### src/rtl/btn_debounce_if.sv
// Button debouncer signal bundle: raw active-low button in, clean level and event pulses out.
// The debouncer takes the slave side; whatever drives the button and consumes the events takes the master side.
interface btn_debounce_if;
   logic btn_ni;
   logic btn_level_o;
   logic press_o;
   logic release_o;
   logic long_o;
   logic repeat_o;

   modport master (
      output btn_ni,
      input  btn_level_o,
      input  press_o,
      input  release_o,
      input  long_o,
      input  repeat_o
   );

   modport slave (
      input  btn_ni,
      output btn_level_o,
      output press_o,
      output release_o,
      output long_o,
      output repeat_o
   );
endinterface

### src/rtl/btn_debounce.sv
// Push-button debouncer with press/release/long-press events; auto-repeat pulses are built only
// when BTN_AUTOREPEAT_EN is defined, otherwise repeat_o is tied low.
module btn_debounce #(
   parameter int DEBOUNCE_CYCLES = 270000,
   parameter int LONG_CYCLES     = 13500000,
   parameter int REPEAT_CYCLES   = 2700000
) (
   input logic          clk,
   input logic          rst_i,
   btn_debounce_if.slave bus
);

   localparam int DW = $clog2(DEBOUNCE_CYCLES + 1);
   localparam int HW = $clog2(LONG_CYCLES + 1);

   localparam logic [1:0] ST_IDLE         = 2'd0;
   localparam logic [1:0] ST_PRESS_WAIT   = 2'd1;
   localparam logic [1:0] ST_HELD         = 2'd2;
   localparam logic [1:0] ST_RELEASE_WAIT = 2'd3;

   localparam logic [DW-1:0] D_ONE  = DW'(1);
   localparam logic [DW-1:0] D_LAST = DW'(DEBOUNCE_CYCLES);
   localparam logic [HW-1:0] H_ONE  = HW'(1);
   localparam logic [HW-1:0] H_LAST = HW'(LONG_CYCLES);

   logic          ff1;
   logic          ff2;
   logic          s;
   logic [1:0]    state;
   logic [DW-1:0] dcnt;
   logic [HW-1:0] hcnt;
   logic          level_q;
   logic          press_q;
   logic          release_q;
   logic          long_q;
   logic          hold_active;
   logic          accept_release;

   always_ff @(posedge clk or posedge rst_i) begin
      if (rst_i) begin
         ff1 <= 1'b1;
         ff2 <= 1'b1;
      end else begin
         ff1 <= bus.btn_ni;
         ff2 <= ff1;
      end
   end

   assign s              = ~ff2;
   assign hold_active    = (state == ST_HELD) || (state == ST_RELEASE_WAIT);
   assign accept_release = (state == ST_RELEASE_WAIT) && !s && (dcnt == D_LAST);

   // Debounce FSM plus hold timer; a release accepted this cycle overrides any long-press event.
   always_ff @(posedge clk or posedge rst_i) begin
      if (rst_i) begin
         state     <= ST_IDLE;
         dcnt      <= '0;
         hcnt      <= '0;
         level_q   <= 1'b0;
         press_q   <= 1'b0;
         release_q <= 1'b0;
         long_q    <= 1'b0;
      end else begin
         press_q   <= 1'b0;
         release_q <= 1'b0;
         long_q    <= 1'b0;
         case (state)
            ST_IDLE: begin
               if (s) begin
                  state <= ST_PRESS_WAIT;
                  dcnt  <= D_ONE;
               end
            end
            ST_PRESS_WAIT: begin
               if (!s) begin
                  state <= ST_IDLE;
                  dcnt  <= '0;
               end else if (dcnt == D_LAST) begin
                  state   <= ST_HELD;
                  press_q <= 1'b1;
                  level_q <= 1'b1;
                  hcnt    <= '0;
               end else begin
                  dcnt <= dcnt + D_ONE;
               end
            end
            ST_HELD: begin
               if (!s) begin
                  state <= ST_RELEASE_WAIT;
                  dcnt  <= D_ONE;
               end
            end
            default: begin
               if (s) begin
                  state <= ST_HELD;
               end else if (dcnt == D_LAST) begin
                  state     <= ST_IDLE;
                  release_q <= 1'b1;
                  level_q   <= 1'b0;
                  hcnt      <= '0;
               end else begin
                  dcnt <= dcnt + D_ONE;
               end
            end
         endcase

         if (hold_active && !accept_release && (hcnt != H_LAST)) begin
            hcnt <= hcnt + H_ONE;
            if ((hcnt + H_ONE) == H_LAST) begin
               long_q <= 1'b1;
            end
         end
      end
   end

   assign bus.btn_level_o = level_q;
   assign bus.press_o     = press_q;
   assign bus.release_o   = release_q;
   assign bus.long_o      = long_q;

`ifdef BTN_AUTOREPEAT_EN
   localparam int RPW = $clog2(REPEAT_CYCLES + 1);
   localparam logic [RPW-1:0] R_ONE  = RPW'(1);
   localparam logic [RPW-1:0] R_LAST = RPW'(REPEAT_CYCLES);

   logic [RPW-1:0] rcnt;
   logic           repeat_q;

   // The repeat timer only runs once the hold timer has saturated, i.e. after long_o has fired.
   always_ff @(posedge clk or posedge rst_i) begin
      if (rst_i) begin
         rcnt     <= '0;
         repeat_q <= 1'b0;
      end else begin
         repeat_q <= 1'b0;
         if (accept_release || !hold_active) begin
            rcnt <= '0;
         end else if (hcnt == H_LAST) begin
            if ((rcnt + R_ONE) == R_LAST) begin
               rcnt     <= '0;
               repeat_q <= 1'b1;
            end else begin
               rcnt <= rcnt + R_ONE;
            end
         end
      end
   end

   assign bus.repeat_o = repeat_q;
`else
   assign bus.repeat_o = 1'b0;
`endif

endmodule

### src/flat_wrapper.sv
// flat-port wrapper written by rule: the top's interface ports become plain ports
module btn_debounce_flat 
#(
   parameter int DEBOUNCE_CYCLES = 270000,
   parameter int LONG_CYCLES     = 13500000,
   parameter int REPEAT_CYCLES   = 2700000
)
  (clk, rst_i, bus_btn_ni, bus_btn_level_o, bus_press_o, bus_release_o, bus_long_o, bus_repeat_o);
  btn_debounce_if bus_i ();
  input logic clk;
  input logic rst_i;
  input wire logic [$bits(bus_i.btn_ni)-1:0] bus_btn_ni;
  output wire logic [$bits(bus_i.btn_level_o)-1:0] bus_btn_level_o;
  output wire logic [$bits(bus_i.press_o)-1:0] bus_press_o;
  output wire logic [$bits(bus_i.release_o)-1:0] bus_release_o;
  output wire logic [$bits(bus_i.long_o)-1:0] bus_long_o;
  output wire logic [$bits(bus_i.repeat_o)-1:0] bus_repeat_o;
  assign bus_i.btn_ni = bus_btn_ni;
  assign bus_btn_level_o = bus_i.btn_level_o;
  assign bus_press_o = bus_i.press_o;
  assign bus_release_o = bus_i.release_o;
  assign bus_long_o = bus_i.long_o;
  assign bus_repeat_o = bus_i.repeat_o;
  btn_debounce #(.DEBOUNCE_CYCLES(DEBOUNCE_CYCLES), .LONG_CYCLES(LONG_CYCLES), .REPEAT_CYCLES(REPEAT_CYCLES)) u_core (.clk(clk), .rst_i(rst_i), .bus(bus_i));
endmodule
### config.mk
export PLATFORM = ihp-sg13g2
export DESIGN_NAME = btn_debounce_flat
export DESIGN_NICKNAME = d
export VERILOG_FILES = /design/src/rtl/btn_debounce_if.sv /design/src/rtl/btn_debounce.sv /design/src/flat_wrapper.sv
export SDC_FILE = /design/constraint.sdc
export NUM_CORES = 1
export LEC_CHECK = 0
export BUFFER_PORTS_ARGS = -buffer_cell sg13g2_buf_2
export CORE_UTILIZATION = 62
export DETAILED_ROUTE_END_ITERATION = 8
export GPL_TIMING_DRIVEN = 0
export HOLD_SLACK_MARGIN = 0.05
export PLACE_DENSITY = 0.82
export SKIP_CTS_REPAIR_TIMING = 1
export SLEW_MARGIN = 15
export SYNTH_ARGS = -nofsm -noshare
export SYNTH_HDL_FRONTEND = slang
export SYNTH_SLANG_ARGS = --single-unit
### constraint.sdc
create_clock -name clk -period 2.15 [get_ports clk]
set_clock_uncertainty 0.15 [all_clocks]
set_input_delay 0.215 -clock clk [delete_from_list [all_inputs] [get_ports clk]]
set_output_delay 0.215 -clock clk [all_outputs]
set_load 0.03 [all_outputs]
After elaboration in Yosys (flattened, before gate mapping)
Index checks and enable logic that the tools add are counted.
{"block": "word_totals", "register_bits": 51, "input_bits": 3, "out_inout_bits": 5, "wordCells": 71}
{"block": "classes", "addsub": 2, "n_eq_ne": 13, "n_mux": 30, "n_bitwise": 1, "n_reduce_logical": 16}
{"cell": "$mux 24", "count": 4}
{"cell": "$mux 19", "count": 5}
{"cell": "$pmux 19 s3", "count": 1}
{"cell": "$pmux 24 s2", "count": 1}
{"cell": "$add 24x1->24 const B", "count": 1}
{"cell": "$eq 24x24->1 const B", "count": 1}
{"cell": "$ne 24x24->1 const B", "count": 1}
{"cell": "$add 19x1->19 const B", "count": 1}
{"cell": "$eq 19x19->1 const B", "count": 1}
{"cell": "$mux 2", "count": 6}
{"cell": "$mux 1", "count": 11}
{"cell": "$reduce_and 4->1", "count": 2}
{"cell": "$pmux 2 s3", "count": 1}
{"cell": "$reduce_and 3->1", "count": 2}
{"cell": "$reduce_bool 3->1", "count": 2}
{"cell": "$eq 2x2->1 const B", "count": 2}
{"cell": "$logic_and 1x1->1", "count": 4}
{"cell": "$ne 2x1->1 const B", "count": 2}
{"cell": "$ne 2x2->1 const B", "count": 2}
{"cell": "$ne 4x4->1 const B", "count": 1}
{"cell": "$ne 3x1->1 const B", "count": 1}
{"cell": "$ne 3x3->1 const B", "count": 1}
{"cell": "$reduce_or 3->1", "count": 1}
{"cell": "$eq 2x1->1 const B", "count": 1}
{"cell": "other kinds (7)", "count": 7}

Depth between registers and ports, before layout
Gate-level depths: netlist of run 1.
{"block": "depth", "ltp_word": 8, "mapped_depth": 9, "mapped_depth_nobuf": 6}

Least setup slack after synthesis of run 1
No wires, ideal clock.
{"block": "synth_timing", "path_kind": "register to register", "startpoint": "reg u_core.dcnt[11]", "endpoint": "reg u_core.hcnt[20]", "setup_ns": 0.124, "arrival_ns": 1.283, "required_ns": 1.876, "path_slack_ns": 0.594, "stages_incl_launch_ff": 8, "path_buffers": 1, "period_less_slack_ns": 1.556, "cell_sequence": "dfrbpq_1 nand4_1 or4_1 nor3_2 a21oi_2 buf_8 o21ai_1 o21ai_1"}
{"block": "synth_between", "elab_chain_len": 7, "word_cells_on_any_way": 14, "cone_classes": "3 x eq/ne; 5 x mux; 6 x reduce/logical"}
{"element": "start: declaration", "line_no": "btn_debounce.sv:30", "text": "logic [DW-1:0] dcnt;"}
{"element": "start signal: assignment", "line_no": "btn_debounce.sv:84", "text": "dcnt <= dcnt + D_ONE;"}
{"element": "start signal: assignment", "line_no": "btn_debounce.sv:102", "text": "dcnt <= dcnt + D_ONE;"}
{"element": "$eq 19x19->1 *", "line_no": "btn_debounce.sv:51, btn_debounce.sv:78, btn_debounce.sv:96"}
{"element": "$logic_and 1x1->1", "line_no": "btn_debounce.sv:51", "text": "assign accept_release = (state == ST_RELEASE_WAIT) && !s && (dcnt == D_LAST);"}
{"element": "$logic_not 1->1", "line_no": "btn_debounce.sv:107", "text": "if (hold_active && !accept_release && (hcnt != H_LAST)) begin"}
{"element": "$logic_and 1x1->1 (2 in series)", "line_no": "btn_debounce.sv:107"}
{"element": "$ne 3x3->1 (no line) (tied with other cells)"}
{"element": "$reduce_and 3->1 (no line)"}
{"element": "end signal: assignment", "line_no": "btn_debounce.sv:108", "text": "hcnt <= hcnt + H_ONE;"}
{"element": "end: declaration", "line_no": "btn_debounce.sv:31", "text": "logic [HW-1:0] hcnt;"}
Mark *: on every way between the ends. The rest lies on a longest branch, timed or not. The select of a mux whose other input is x is not followed.
A chain may end at the register's enable or synchronous reset.

Worst setup path after layout of run 1
{"block": "layout_timing", "startpoint": "reg u_core.dcnt[2]", "endpoint": "reg u_core.hcnt[6]"}
The elaborated chain is that of the path after synthesis.

==> impl_metrics.csv, run 1 <==
group,metric,value,unit
sta,drv_slew,0,
power_and_ir_drop,p_sw_frac,0.1464,
yosys,ys_ff_latch,51,
cells_and_area,layout.nets,381,
critical_path,startpoint_type,"flip-flop",
clock_tree,clock_latency,230,ps
drt,viasPerCell,6.735,
power_and_ir_drop,power.leakage,0.1892,uW
critical_path,r2r_setup_slack,150,ps
worst_hold_path,worstHoldStart,"u_core.ff1",
cells_and_area,final_common_cell,"dfrbpq_1",
sta,drv_fanout,0,
drt,wl_metal2,4385,um
floorplan,die_w,127.4,um
drt,route.detailed.drc,0,
cells_and_area,final_layout_size_suffix_gt1_frac,0.08136,
cells_and_area,num_antenna_cells,0,
clock_tree,clock-sinks,51,
clock_tree,cts_tree,"built",
place,io_buffers,6,
floorplan,start_util,0.6359,
floorplan,dieArea,16220,um^2
power_and_ir_drop,power.internal,1467,uW
sta,fmax,499.6,MHz
cells_and_area,final_area,5717,um^2
sta,hold_viol_final,0,
power_and_ir_drop,power,1719,uW
critical_path,crit_path_start,"u_core.dcnt[2]",
cells_and_area,final_cell_mix,"dfrbpq_1, nand2_1, nor2_1",
critical_path,crit_end,"u_core.hcnt[6]",
drt,vias,2566,
drt,wl_metal3,4065,um
critical_path,cp_max_fo,8,
power_and_ir_drop,switching_power,251.8,uW
yosys,ys_seq_area_frac,0.4724,
cells_and_area,syn_to_final_growth,8.096,%
drt,drt-initial-drc-count,203,
drt,drt-total-wl,8906,um
yosys,ys_types,32,
power_and_ir_drop,p_comb_frac,0.038,
critical_path,reg2reg_depth,11,
sta,period_share,0.9309,
floorplan,tap_cells,0,
critical_path,critPathSlowestCell,"or4_1",
critical_path,slowest_delay,280,ps
critical_path,crit_required,2120,ps
critical_path,worstSetupPathType,"flip-flop to flip-flop",
grt,grt_util_all_layers,0.07876,
drt,ant_nets,0,
sta,maxSlewHeadroom,0.7931,
power_and_ir_drop,power.density,300.7,nW/um^2
grt,grt_start_max_net_pins,9,
critical_path,cp-end-kind,"flip-flop",
critical_path,r2r_start,"u_core.dcnt[2]",
grt,grt_overflow,0,
place,hpwl,6634,um
floorplan,rows,24,
yosys,syn_inst,333,
clock_tree,clockBufferDepth,2,
yosys,ys_warn_count,1,
cells_and_area,fill_cells,397,
yosys,syn_nets,336,
clock_tree,root_buffer,"buf_4",
yosys,syn_area,5289,um^2
run,max-cap-violations,0,
critical_path,worst_ep_arrival_time,1970,ps
clock_tree,clk_pin_slew,50,ps
critical_path,crit_path_cell_trace,"buf_2 > buf_1 > or3_1 > or4_1 > nor3_2 > nand3b_1 > buf_2 > buf_8 > buf_1 > nor3_1 > a21o_1",
grt,antenna_found_initial,0,
floorplan,fp.dieH,127.4,um
critical_path,rr_endpoint,"u_core.hcnt[6]",
sta,setup_viol_count_final,0,
grt,grt_pass1_wl,14580,um
yosys,syn_avg_cell_area,15.88,um^2
sta,rsz0062_at_grt,"no",
grt,grt_pass1_vias,2555,
floorplan,ioPinCount,8,
sta,fin_crit,2001,ps
drt,dr.pass1.iters,4,
power_and_ir_drop,clock_power_share,0.215,
worst_hold_path,hp-class,"flip-flop to flip-flop",
power_and_ir_drop,ir_worst_vdd,3.948,mV
drt,wl_per_cell,23.38,um
status,status,"completed",
drt,dr_wl_metal4,455,um
power_and_ir_drop,seqPwrFrac,0.748,
sta,worst_pin_slew,518.7,ps
floorplan,fp.coreArea,8317,um^2
place,placedInstanceArea,5510,um^2
place,gp_congestion,0.4537,
clock_tree,cts_made_buffers,9,
clock_tree,htreeDepth,3,
-- layout make-up --
class	count	area, um^2	share of cell area
Multi-Input combinational cell	249	2524	0.4414
Sequential cell	51	2498	0.4370
Timing Repair Buffer	34	270.3	0.04729
Buffer	15	166.9	0.02920
Clock buffer	9	130.6	0.02285
Inverter	17	92.53	0.01619
Clock inverter	5	27.22	0.004760
Tie cell	1	7.258	0.001269
-- how the worst min path moves through the flow --
stage                     depth (start not counted)    endpoint  slack, ps
after CTS                                         2  u_core.ff1        -70
after global routing                              0  u_core.ff2         50
final                                             0  u_core.ff2         40
after floorplan                                   0  u_core.ff2         30
after detailed placement                          0  u_core.ff2         40
after global placement                            0  u_core.ff2         30
-- layer usage --
metal / track usage / share of wire
Metal5: 0 / 0
Metal2: 0.1956 / 0.49
Metal3: 0.1264 / 0.46
Metal4: 0.001182 / 0.051
-- flip-flops by register name (all words and copies together) (netlist names) --
name                    count
u_core.ff2                  1
u_core.bus.press_o          1
u_core.ff1                  1
u_core.hcnt                24
u_core.bus.long_o           1
u_core.bus.release_o        1
u_core.state                2
u_core.dcnt                19
u_core.bus.btn_level_o      1
-- power groups by stage --
stage / logic (uW) / registers, uW / clock network [uW]
floorplan: 42.3 / 1300 / 0
global placement: 53.1 / 1310 / 0
detailed placement: 63.3 / 1300 / 0
CTS: 63.5 / 1290 / 377
global route: 71.7 / 1280 / 413
finish: 64.7 / 1290 / 369
-- critical path: cells and delay by family, from the launching register on --
family,cells,cell delay (ps)
flops,1,180
compound gates,1,120
simple gates,5,830
buf+inv,5,620
-- cells by family (layout without fill, tap and decap cells) --
family | after synthesis | after routing | share of synthesized area
compound gates | 62 | 62 | 0.1221
xor+xnor | 19 | 19 | 0.05215
buf+inv | 32 | 80 | 0.04906
flops | 51 | 51 | 0.4724
mux | 4 | 4 | 0.01372
other cells | 1 | 1 | 0.001372
simple gates | 164 | 164 | 0.2892
-- stage by stage --
| step | hold slack (ps) | std cells | setup TNS (ps) | worst slack [ps] | utilization |
|---|---|---|---|---|---|
| finish | 43.55 | 381 | 0 | 148.5 | 0.6874 |
| global route | 51.25 | 381 | 0 | 34.21 | 0.6874 |
| CTS | -72.71 | 376 | -13.18 | -6.938 | 0.6815 |
| detailed placement | 35.48 | 362 | 0 | 13.59 | 0.6625 |
| global placement | 34.51 | 339 | 0 | 297.3 | 0.6425 |
| floorplan | 33.58 | 333 | 0 | 593.9 | - |
-- synth_stat cells --
library cell / count / share of area
dfrbpq_1: 51 / 0.47
nand2_1: 34 / 0.047
nor2_1: 33 / 0.045
o21ai_1: 26 / 0.045
a21o_1: 20 / 0.048
nand3_1: 20 / 0.034
inv_1: 17 / 0.017
nor3_1: 17 / 0.029
nand4_1: 14 / 0.029
a21oi_1: 12 / 0.021
xor2_1: 10 / 0.027
nor4_1: 9 / 0.019
xnor2_1: 9 / 0.025
buf_1: 7 / 0.0096
buf_2: 5 / 0.0086
and2_1: 4 / 0.0069
mux2_1: 4 / 0.014
nand2b_1: 4 / 0.0069
nand3b_1: 4 / 0.0096
nor2b_1: 4 / 0.0069
or3_1: 4 / 0.0096
or4_1: 4 / 0.011
a22oi_1: 3 / 0.0062
and4_1: 3 / 0.0082
buf_8: 3 / 0.013
or2_1: 3 / 0.0051
and3_1: 2 / 0.0048
nor3_2: 2 / 0.0062
nor4_2: 2 / 0.0082
a21oi_2: 1 / 0.0027
or4_2: 1 / 0.0031
tielo: 1 / 0.0014
(Power assumes the default switching activity.)
==> inputs of run 2 (changes only) <==
--- a/config.mk
+++ b/config.mk
@@ -6,11 +6,13 @@
 export NUM_CORES = 1
 export LEC_CHECK = 0
 export BUFFER_PORTS_ARGS = -buffer_cell sg13g2_buf_2
-export CORE_UTILIZATION = 62
+export CELL_PAD_IN_SITES_DETAIL_PLACEMENT = 0
+export CELL_PAD_IN_SITES_GLOBAL_PLACEMENT = 1
+export CORE_UTILIZATION = 50
 export DETAILED_ROUTE_END_ITERATION = 8
 export GPL_TIMING_DRIVEN = 0
 export HOLD_SLACK_MARGIN = 0.05
-export PLACE_DENSITY = 0.82
+export PLACE_DENSITY_LB_ADDON = 0.1
 export SKIP_CTS_REPAIR_TIMING = 1
 export SLEW_MARGIN = 15
 export SYNTH_ARGS = -nofsm -noshare
==> run 2 against run 1 <==
Worst setup slack got worse by 26 ps. Largest cell class unchanged. Final area fell by 0.32%. Maximum frequency down 1.3%. Register-to-register slack got worse by 30 ps.
==> impl_metrics.csv, run 2 (synthesized netlist as in run 1, its figures left out) <==
group,metric,value,unit
status,status,"completed",
critical_path,crit_required,2110,ps
cells_and_area,num_antenna_cells,0,
clock_tree,root_buffer,"buf_4",
worst_hold_path,worstHoldStart,"u_core.ff1",
power_and_ir_drop,power.internal,1467,uW
grt,grt_start_max_net_pins,9,
cells_and_area,top_regs,"u_core.hcnt (24), u_core.dcnt (19), u_core.state (2)",
grt,grt_pass1_vias,2516,
grt,grt_overflow,0,
cells_and_area,multi_input_area,2524,um^2
critical_path,startpoint_type,"flip-flop",
floorplan,dieArea,19000,um^2
clock_tree,clock-sinks,51,
power_and_ir_drop,power.density,302.5,nW/um^2
cells_and_area,final_common_cell,"dfrbpq_1",
critical_path,slowest_delay,270,ps
power_and_ir_drop,clock_power_share,0.216,
power_and_ir_drop,switching_power,256.8,uW
power_and_ir_drop,p_sw_frac,0.1490,
sta,fin_crit,2027,ps
drt,wl_per_cell,23.66,um
sta,period_share,0.9428,
grt,top_usage_layer,"Metal2",
place,placed_cells,360,
power_and_ir_drop,seqPwrFrac,0.746,
critical_path,reg2reg_depth,11,
critical_path,r2r_start,"u_core.dcnt[2]",
sta,fmax,493.3,MHz
critical_path,crit_path_start,"u_core.dcnt[2]",
sta,drv_slew,0,
grt,grt_util_all_layers,0.06701,
clock_tree,cts_made_buffers,9,
sta,worst_pin_slew,512.2,ps
critical_path,r2r_setup_slack,120,ps
clock_tree,clock_latency,240,ps
floorplan,fp.coreArea,10050,um^2
power_and_ir_drop,ir_worst_vdd,3.273,mV
worst_hold_path,hold_path_depth,0,
grt,grt_pass1_wl,14840,um
critical_path,cp_max_fo,8,
critical_path,cp-end-kind,"flip-flop",
critical_path,rr_endpoint,"u_core.hcnt[20]",
sta,setup_tns,0,ps
cells_and_area,final_layout_size_suffix_gt1_frac,0.07652,
place,hpwl,6518,um
sta,maxSlewHeadroom,0.7957,
cells_and_area,layout.nets,379,
floorplan,rows,26,
clock_tree,cts_tree,"built",
clock_tree,clockBufferDepth,2,
cells_and_area,finalNonFillerCells,379,
floorplan,die_w,137.9,um
cells_and_area,final_area,5699,um^2
critical_path,worstSetupPathType,"flip-flop to flip-flop",
grt,use_metal4,0,
sta,setup_viol_count_final,0,
place,gp_congestion,0.4518,
drt,vias,2458,
critical_path,worst_ep_arrival_time,1990,ps
drt,drt-total-wl,8968,um
drt,viasPerCell,6.485,
grt,grtUsagemetal2,0.1560,
drt,route.detailed.drc,0,
place,placedInstanceArea,5496,um^2
place,io_buffers,6,
grt,antenna_found_initial,0,
drt,dr.pass1.iters,4,
critical_path,cpMostUsedCell,"buf_1",
drt,ant_nets,0,
grt,gr-usage-metal3,0.1164,
clock_tree,htreeDepth,3,
critical_path,critPathSlowestCell,"or4_1",
worst_hold_path,hp-class,"flip-flop to flip-flop",
power_and_ir_drop,p_comb_frac,0.038,
clock_tree,clk_pin_slew,50,ps
sta,whs,47.77,ps
sta,hold_viol_final,0,
sta,drv_fanout,0,
floorplan,fp.dieH,137.9,um
cells_and_area,fill_cells,571,
cells_and_area,syn_to_final_growth,7.753,%
run,max-cap-violations,0,
critical_path,crit_family,"buffers and inverters",
worst_hold_path,whs_endpoint,"u_core.ff2",
sta,rsz0062_at_grt,"no",
drt,drt-initial-drc-count,176,
power_and_ir_drop,power.leakage,0.2890,uW
critical_path,crit_path_cell_trace,"buf_2 > buf_1 > or3_1 > or4_1 > nor3_2 > a21oi_2 > buf_1 > buf_8 > buf_1 > o21ai_1 > o21ai_1",
cells_and_area,largest_register,"u_core.hcnt",
floorplan,tap_cells,0,
floorplan,ioPinCount,8,
cells_and_area,final_cell_mix,"dfrbpq_1, nand2_1, nor2_1",
cells_and_area,final-seq-area,2498,um^2
cells_and_area,largest_register_ffs,24,
critical_path,crit_buf_inv,5,
floorplan,start_util,0.5264,
-- run 2: cell types whose count changed in the layout (fill, tap and decap cells not counted) --
cell / previous run / this run
buf_2: 13 / 11
-- run 2: worst register-to-register path: cells and delay by family (launching register included) --
family	cells	stage delay [ps]
AND/OR/NAND/NOR	3	640
flip-flops	1	180
AO/OA/AOI/OAI	3	260
buffers and inverters	5	690
-- run 2: cell type report --
cell class | count | share of cell area
multi-input cells | 249 | 0.4429
plain buffers | 15 | 0.02929
tie cells | 1 | 0.001273
clock inverters | 5 | 0.004776
inverters | 17 | 0.01624
flip-flops and latches | 51 | 0.4384
repair buffers | 32 | 0.04425
clock buffers | 9 | 0.02292
-- run 2: worst max-delay path by stage --
stage,end,cells after the start
after floorplan,u_core.hcnt[20],7
after global placement,u_core.hcnt[1],7
after detailed placement,u_core.hcnt[20],9
after CTS,u_core.hcnt[20],9
after global routing,u_core.hcnt[6],11
final,u_core.hcnt[20],11
-- run 2: power groups by stage --
stage | logic (uW) | clock network, uW | registers, uW
final | 64.9 | 373 | 1290
after global routing | 73.2 | 421 | 1280
after CTS | 64.0 | 387 | 1280
after detailed placement | 63.3 | 0 | 1300
after global placement | 54.7 | 0 | 1310
after floorplan | 42.3 | 0 | 1300
-- run 2: routing by layer --
metal   wire length, um  up-vias
Metal1                -     1294
Metal2             4474     1138
Metal3             4395       26
Metal4               98        0
Metal5                0        -
-- run 2: stage by stage --
step           setup WS (ps)  power [uW]  utilization
3_5_place_dp          -60.71        1368       0.5469
3_3_place_gp           181.6        1361       0.5318
4_1_cts               -92.83        1736       0.5627
2_1_floorplan          593.9        1347            -
6_report               122.9        1724       0.5672
5_1_grt                5.550        1777       0.5672
==> inputs of run 3 (changes only) <==
--- a/config.mk
+++ b/config.mk
@@ -12,6 +12,7 @@
 export DETAILED_ROUTE_END_ITERATION = 8
 export GPL_TIMING_DRIVEN = 0
 export HOLD_SLACK_MARGIN = 0.05
+export MAX_ROUTING_LAYER = Metal4
 export PLACE_DENSITY_LB_ADDON = 0.1
 export SKIP_CTS_REPAIR_TIMING = 1
 export SLEW_MARGIN = 15
==> run 3 against run 2 <==
Core utilization did not move. Non-clock buffer count did not move. Clock power barely moved. Final area did not move. Sequential power barely moved. Final cell count did not move. Highest routed layer unchanged. Sequential share of layout area did not move. Register-to-register slack got worse by 20 ps.
==> impl_metrics.csv, run 3 (synthesized netlist as in run 1, its figures left out) <==
group,metric,value,unit
status,status,"completed",
place,gp_congestion,0.5554,
critical_path,worstSetupPathType,"flip-flop to flip-flop",
grt,antenna_found_initial,0,
worst_hold_path,hp-class,"flip-flop to flip-flop",
cells_and_area,fill_cells,571,
floorplan,fp.coreArea,10050,um^2
grt,grt_pass1_vias,2530,
clock_tree,htreeDepth,3,
power_and_ir_drop,power.leakage,0.2890,uW
cells_and_area,largest_register,"u_core.hcnt",
sta,setup_ws,107.5,ps
sta,hold_viol_final,0,
critical_path,crit_family,"buffers and inverters",
power_and_ir_drop,switching_power,257.6,uW
floorplan,ioPinCount,8,
clock_tree,cts_tree,"built",
sta,fmax,489.6,MHz
drt,drt-initial-drc-count,142,
floorplan,fp.dieH,137.9,um
critical_path,slowest_delay,270,ps
clock_tree,root_buffer,"buf_4",
power_and_ir_drop,seqPwrFrac,0.746,
cells_and_area,largest_register_ffs,24,
drt,ant_nets,0,
clock_tree,clockBufferDepth,2,
sta,drv_slew,0,
cells_and_area,final_layout_size_suffix_gt1_frac,0.07652,
power_and_ir_drop,p_sw_frac,0.1494,
clock_tree,cts_made_buffers,9,
grt,grt_util_all_layers,0.09337,
place,io_buffers,6,
cells_and_area,final-seq-area,2498,um^2
drt,dr.pass1.iters,4,
cells_and_area,top_regs,"u_core.hcnt (24), u_core.dcnt (19), u_core.state (2)",
cells_and_area,num_antenna_cells,0,
critical_path,startpoint_type,"flip-flop",
sta,drv_fanout,0,
sta,setup_viol_count_final,0,
sta,fin_crit,2042,ps
run,max-cap-violations,0,
place,dp_slack,-60.71,ps
critical_path,cpMostUsedCell,"buf_1",
drt,route.detailed.drc,0,
sta,maxSlewHeadroom,0.7933,
power_and_ir_drop,power.internal,1467,uW
floorplan,dieArea,19000,um^2
place,hpwl,6518,um
power_and_ir_drop,p_comb_frac,0.038,
drt,wl_per_cell,23.64,um
cells_and_area,syn_to_final_growth,7.753,%
floorplan,start_util,0.5264,
clock_tree,clock_latency,240,ps
sta,whs,47.66,ps
sta,period_share,0.9500,
power_and_ir_drop,power.density,302.6,nW/um^2
cells_and_area,layout.nets,379,
drt,viasPerCell,6.520,
cells_and_area,final_common_cell,"dfrbpq_1",
clock_tree,clk_pin_slew,50,ps
cells_and_area,multi_input_area,2524,um^2
drt,drt-total-wl,8961,um
grt,grt_overflow,0,
grt,grt_start_max_net_pins,9,
cells_and_area,final_cell_mix,"dfrbpq_1, nand2_1, nor2_1",
floorplan,tap_cells,0,
power_and_ir_drop,clock_power_share,0.217,
sta,worst_pin_slew,518.4,ps
critical_path,crit_path_cell_trace,"buf_2 > buf_1 > or3_1 > or4_1 > nor3_2 > a21oi_2 > buf_1 > buf_8 > buf_1 > o21ai_1 > o21ai_1",
critical_path,cp-end-kind,"flip-flop",
critical_path,crit_required,2110,ps
critical_path,critPathSlowestCell,"or4_1",
floorplan,rows,26,
clock_tree,clock-sinks,51,
critical_path,worst_ep_arrival_time,2000,ps
power_and_ir_drop,ir_worst_vdd,3.274,mV
critical_path,cp_max_fo,8,
drt,vias,2471,
grt,grt_pass1_wl,14850,um
critical_path,crit_buf_inv,5,
floorplan,die_w,137.9,um
sta,rsz0062_at_grt,"no",
run 3: final cells by class:
type / count / area share
multi-input combinational: 249 / 0.4429
buffer: 15 / 0.02929
inverter: 17 / 0.01624
sequential: 51 / 0.4384
timing repair buffer: 32 / 0.04425
tie: 1 / 0.001273
clock buffer: 9 / 0.02292
clock inverter: 5 / 0.004776
run 3: routing by layer:
metal,vias up,share of wire,track usage,wire [um]
Metal4,0,0.018,0,162
Metal3,38,0.50,0.1164,4438
Metal5,-,0,-,0
Metal1,1294,-,-,-
Metal2,1139,0.49,0.1560,4359
run 3: final timing paths:
check / end / start / slack [ps] / cells past startpoint
worst min-delay path: u_core.ff2 / u_core.ff1 / 50 / 0
worst min register to register: u_core.ff2 / u_core.ff1 / 50 / 0
worst max-delay path: u_core.hcnt[20] / u_core.dcnt[2] / 110 / 11
max in group asynchronous: u_core.hcnt[20] / rst_i / 1280 / 4
worst max register to register: u_core.hcnt[20] / u_core.dcnt[2] / 110 / 11
min in group asynchronous: u_core.state[0] / rst_i / 200 / 3
run 3: power groups by stage:
stage / logic [uW] / clock network [uW] / registers [uW]
4_1_cts: 64.0 / 387 / 1280
3_3_place_gp: 54.7 / 0 / 1310
2_1_floorplan: 42.3 / 0 / 1300
6_report: 64.9 / 374 / 1290
3_5_place_dp: 63.3 / 0 / 1300
5_1_grt: 73.2 / 420 / 1280
run 3: worst register-to-register path: cells and delay by family (launching register included):
| family | cells | stage delay, ps |
|---|---|---|
| AND/OR/NAND/NOR | 3 | 640 |
| AO/OA/AOI/OAI | 3 | 260 |
| buffers and inverters | 5 | 700 |
| flip-flops | 1 | 180 |
run 3: through the flow:
| stage | cells | setup TNS, ps | utilization | instance area, um^2 | power (uW) |
|---|---|---|---|---|---|
| 5_1_grt | 379 | 0 | 0.5672 | 5699 | 1777 |
| 3_3_place_gp | 339 | 0 | 0.5318 | 5343 | 1361 |
| 2_1_floorplan | 333 | 0 | - | 5289 | 1347 |
| 3_5_place_dp | 360 | -217.8 | 0.5469 | 5496 | 1368 |
| 6_report | 379 | 0 | 0.5672 | 5699 | 1725 |
| 4_1_cts | 374 | -406.5 | 0.5627 | 5654 | 1736 |
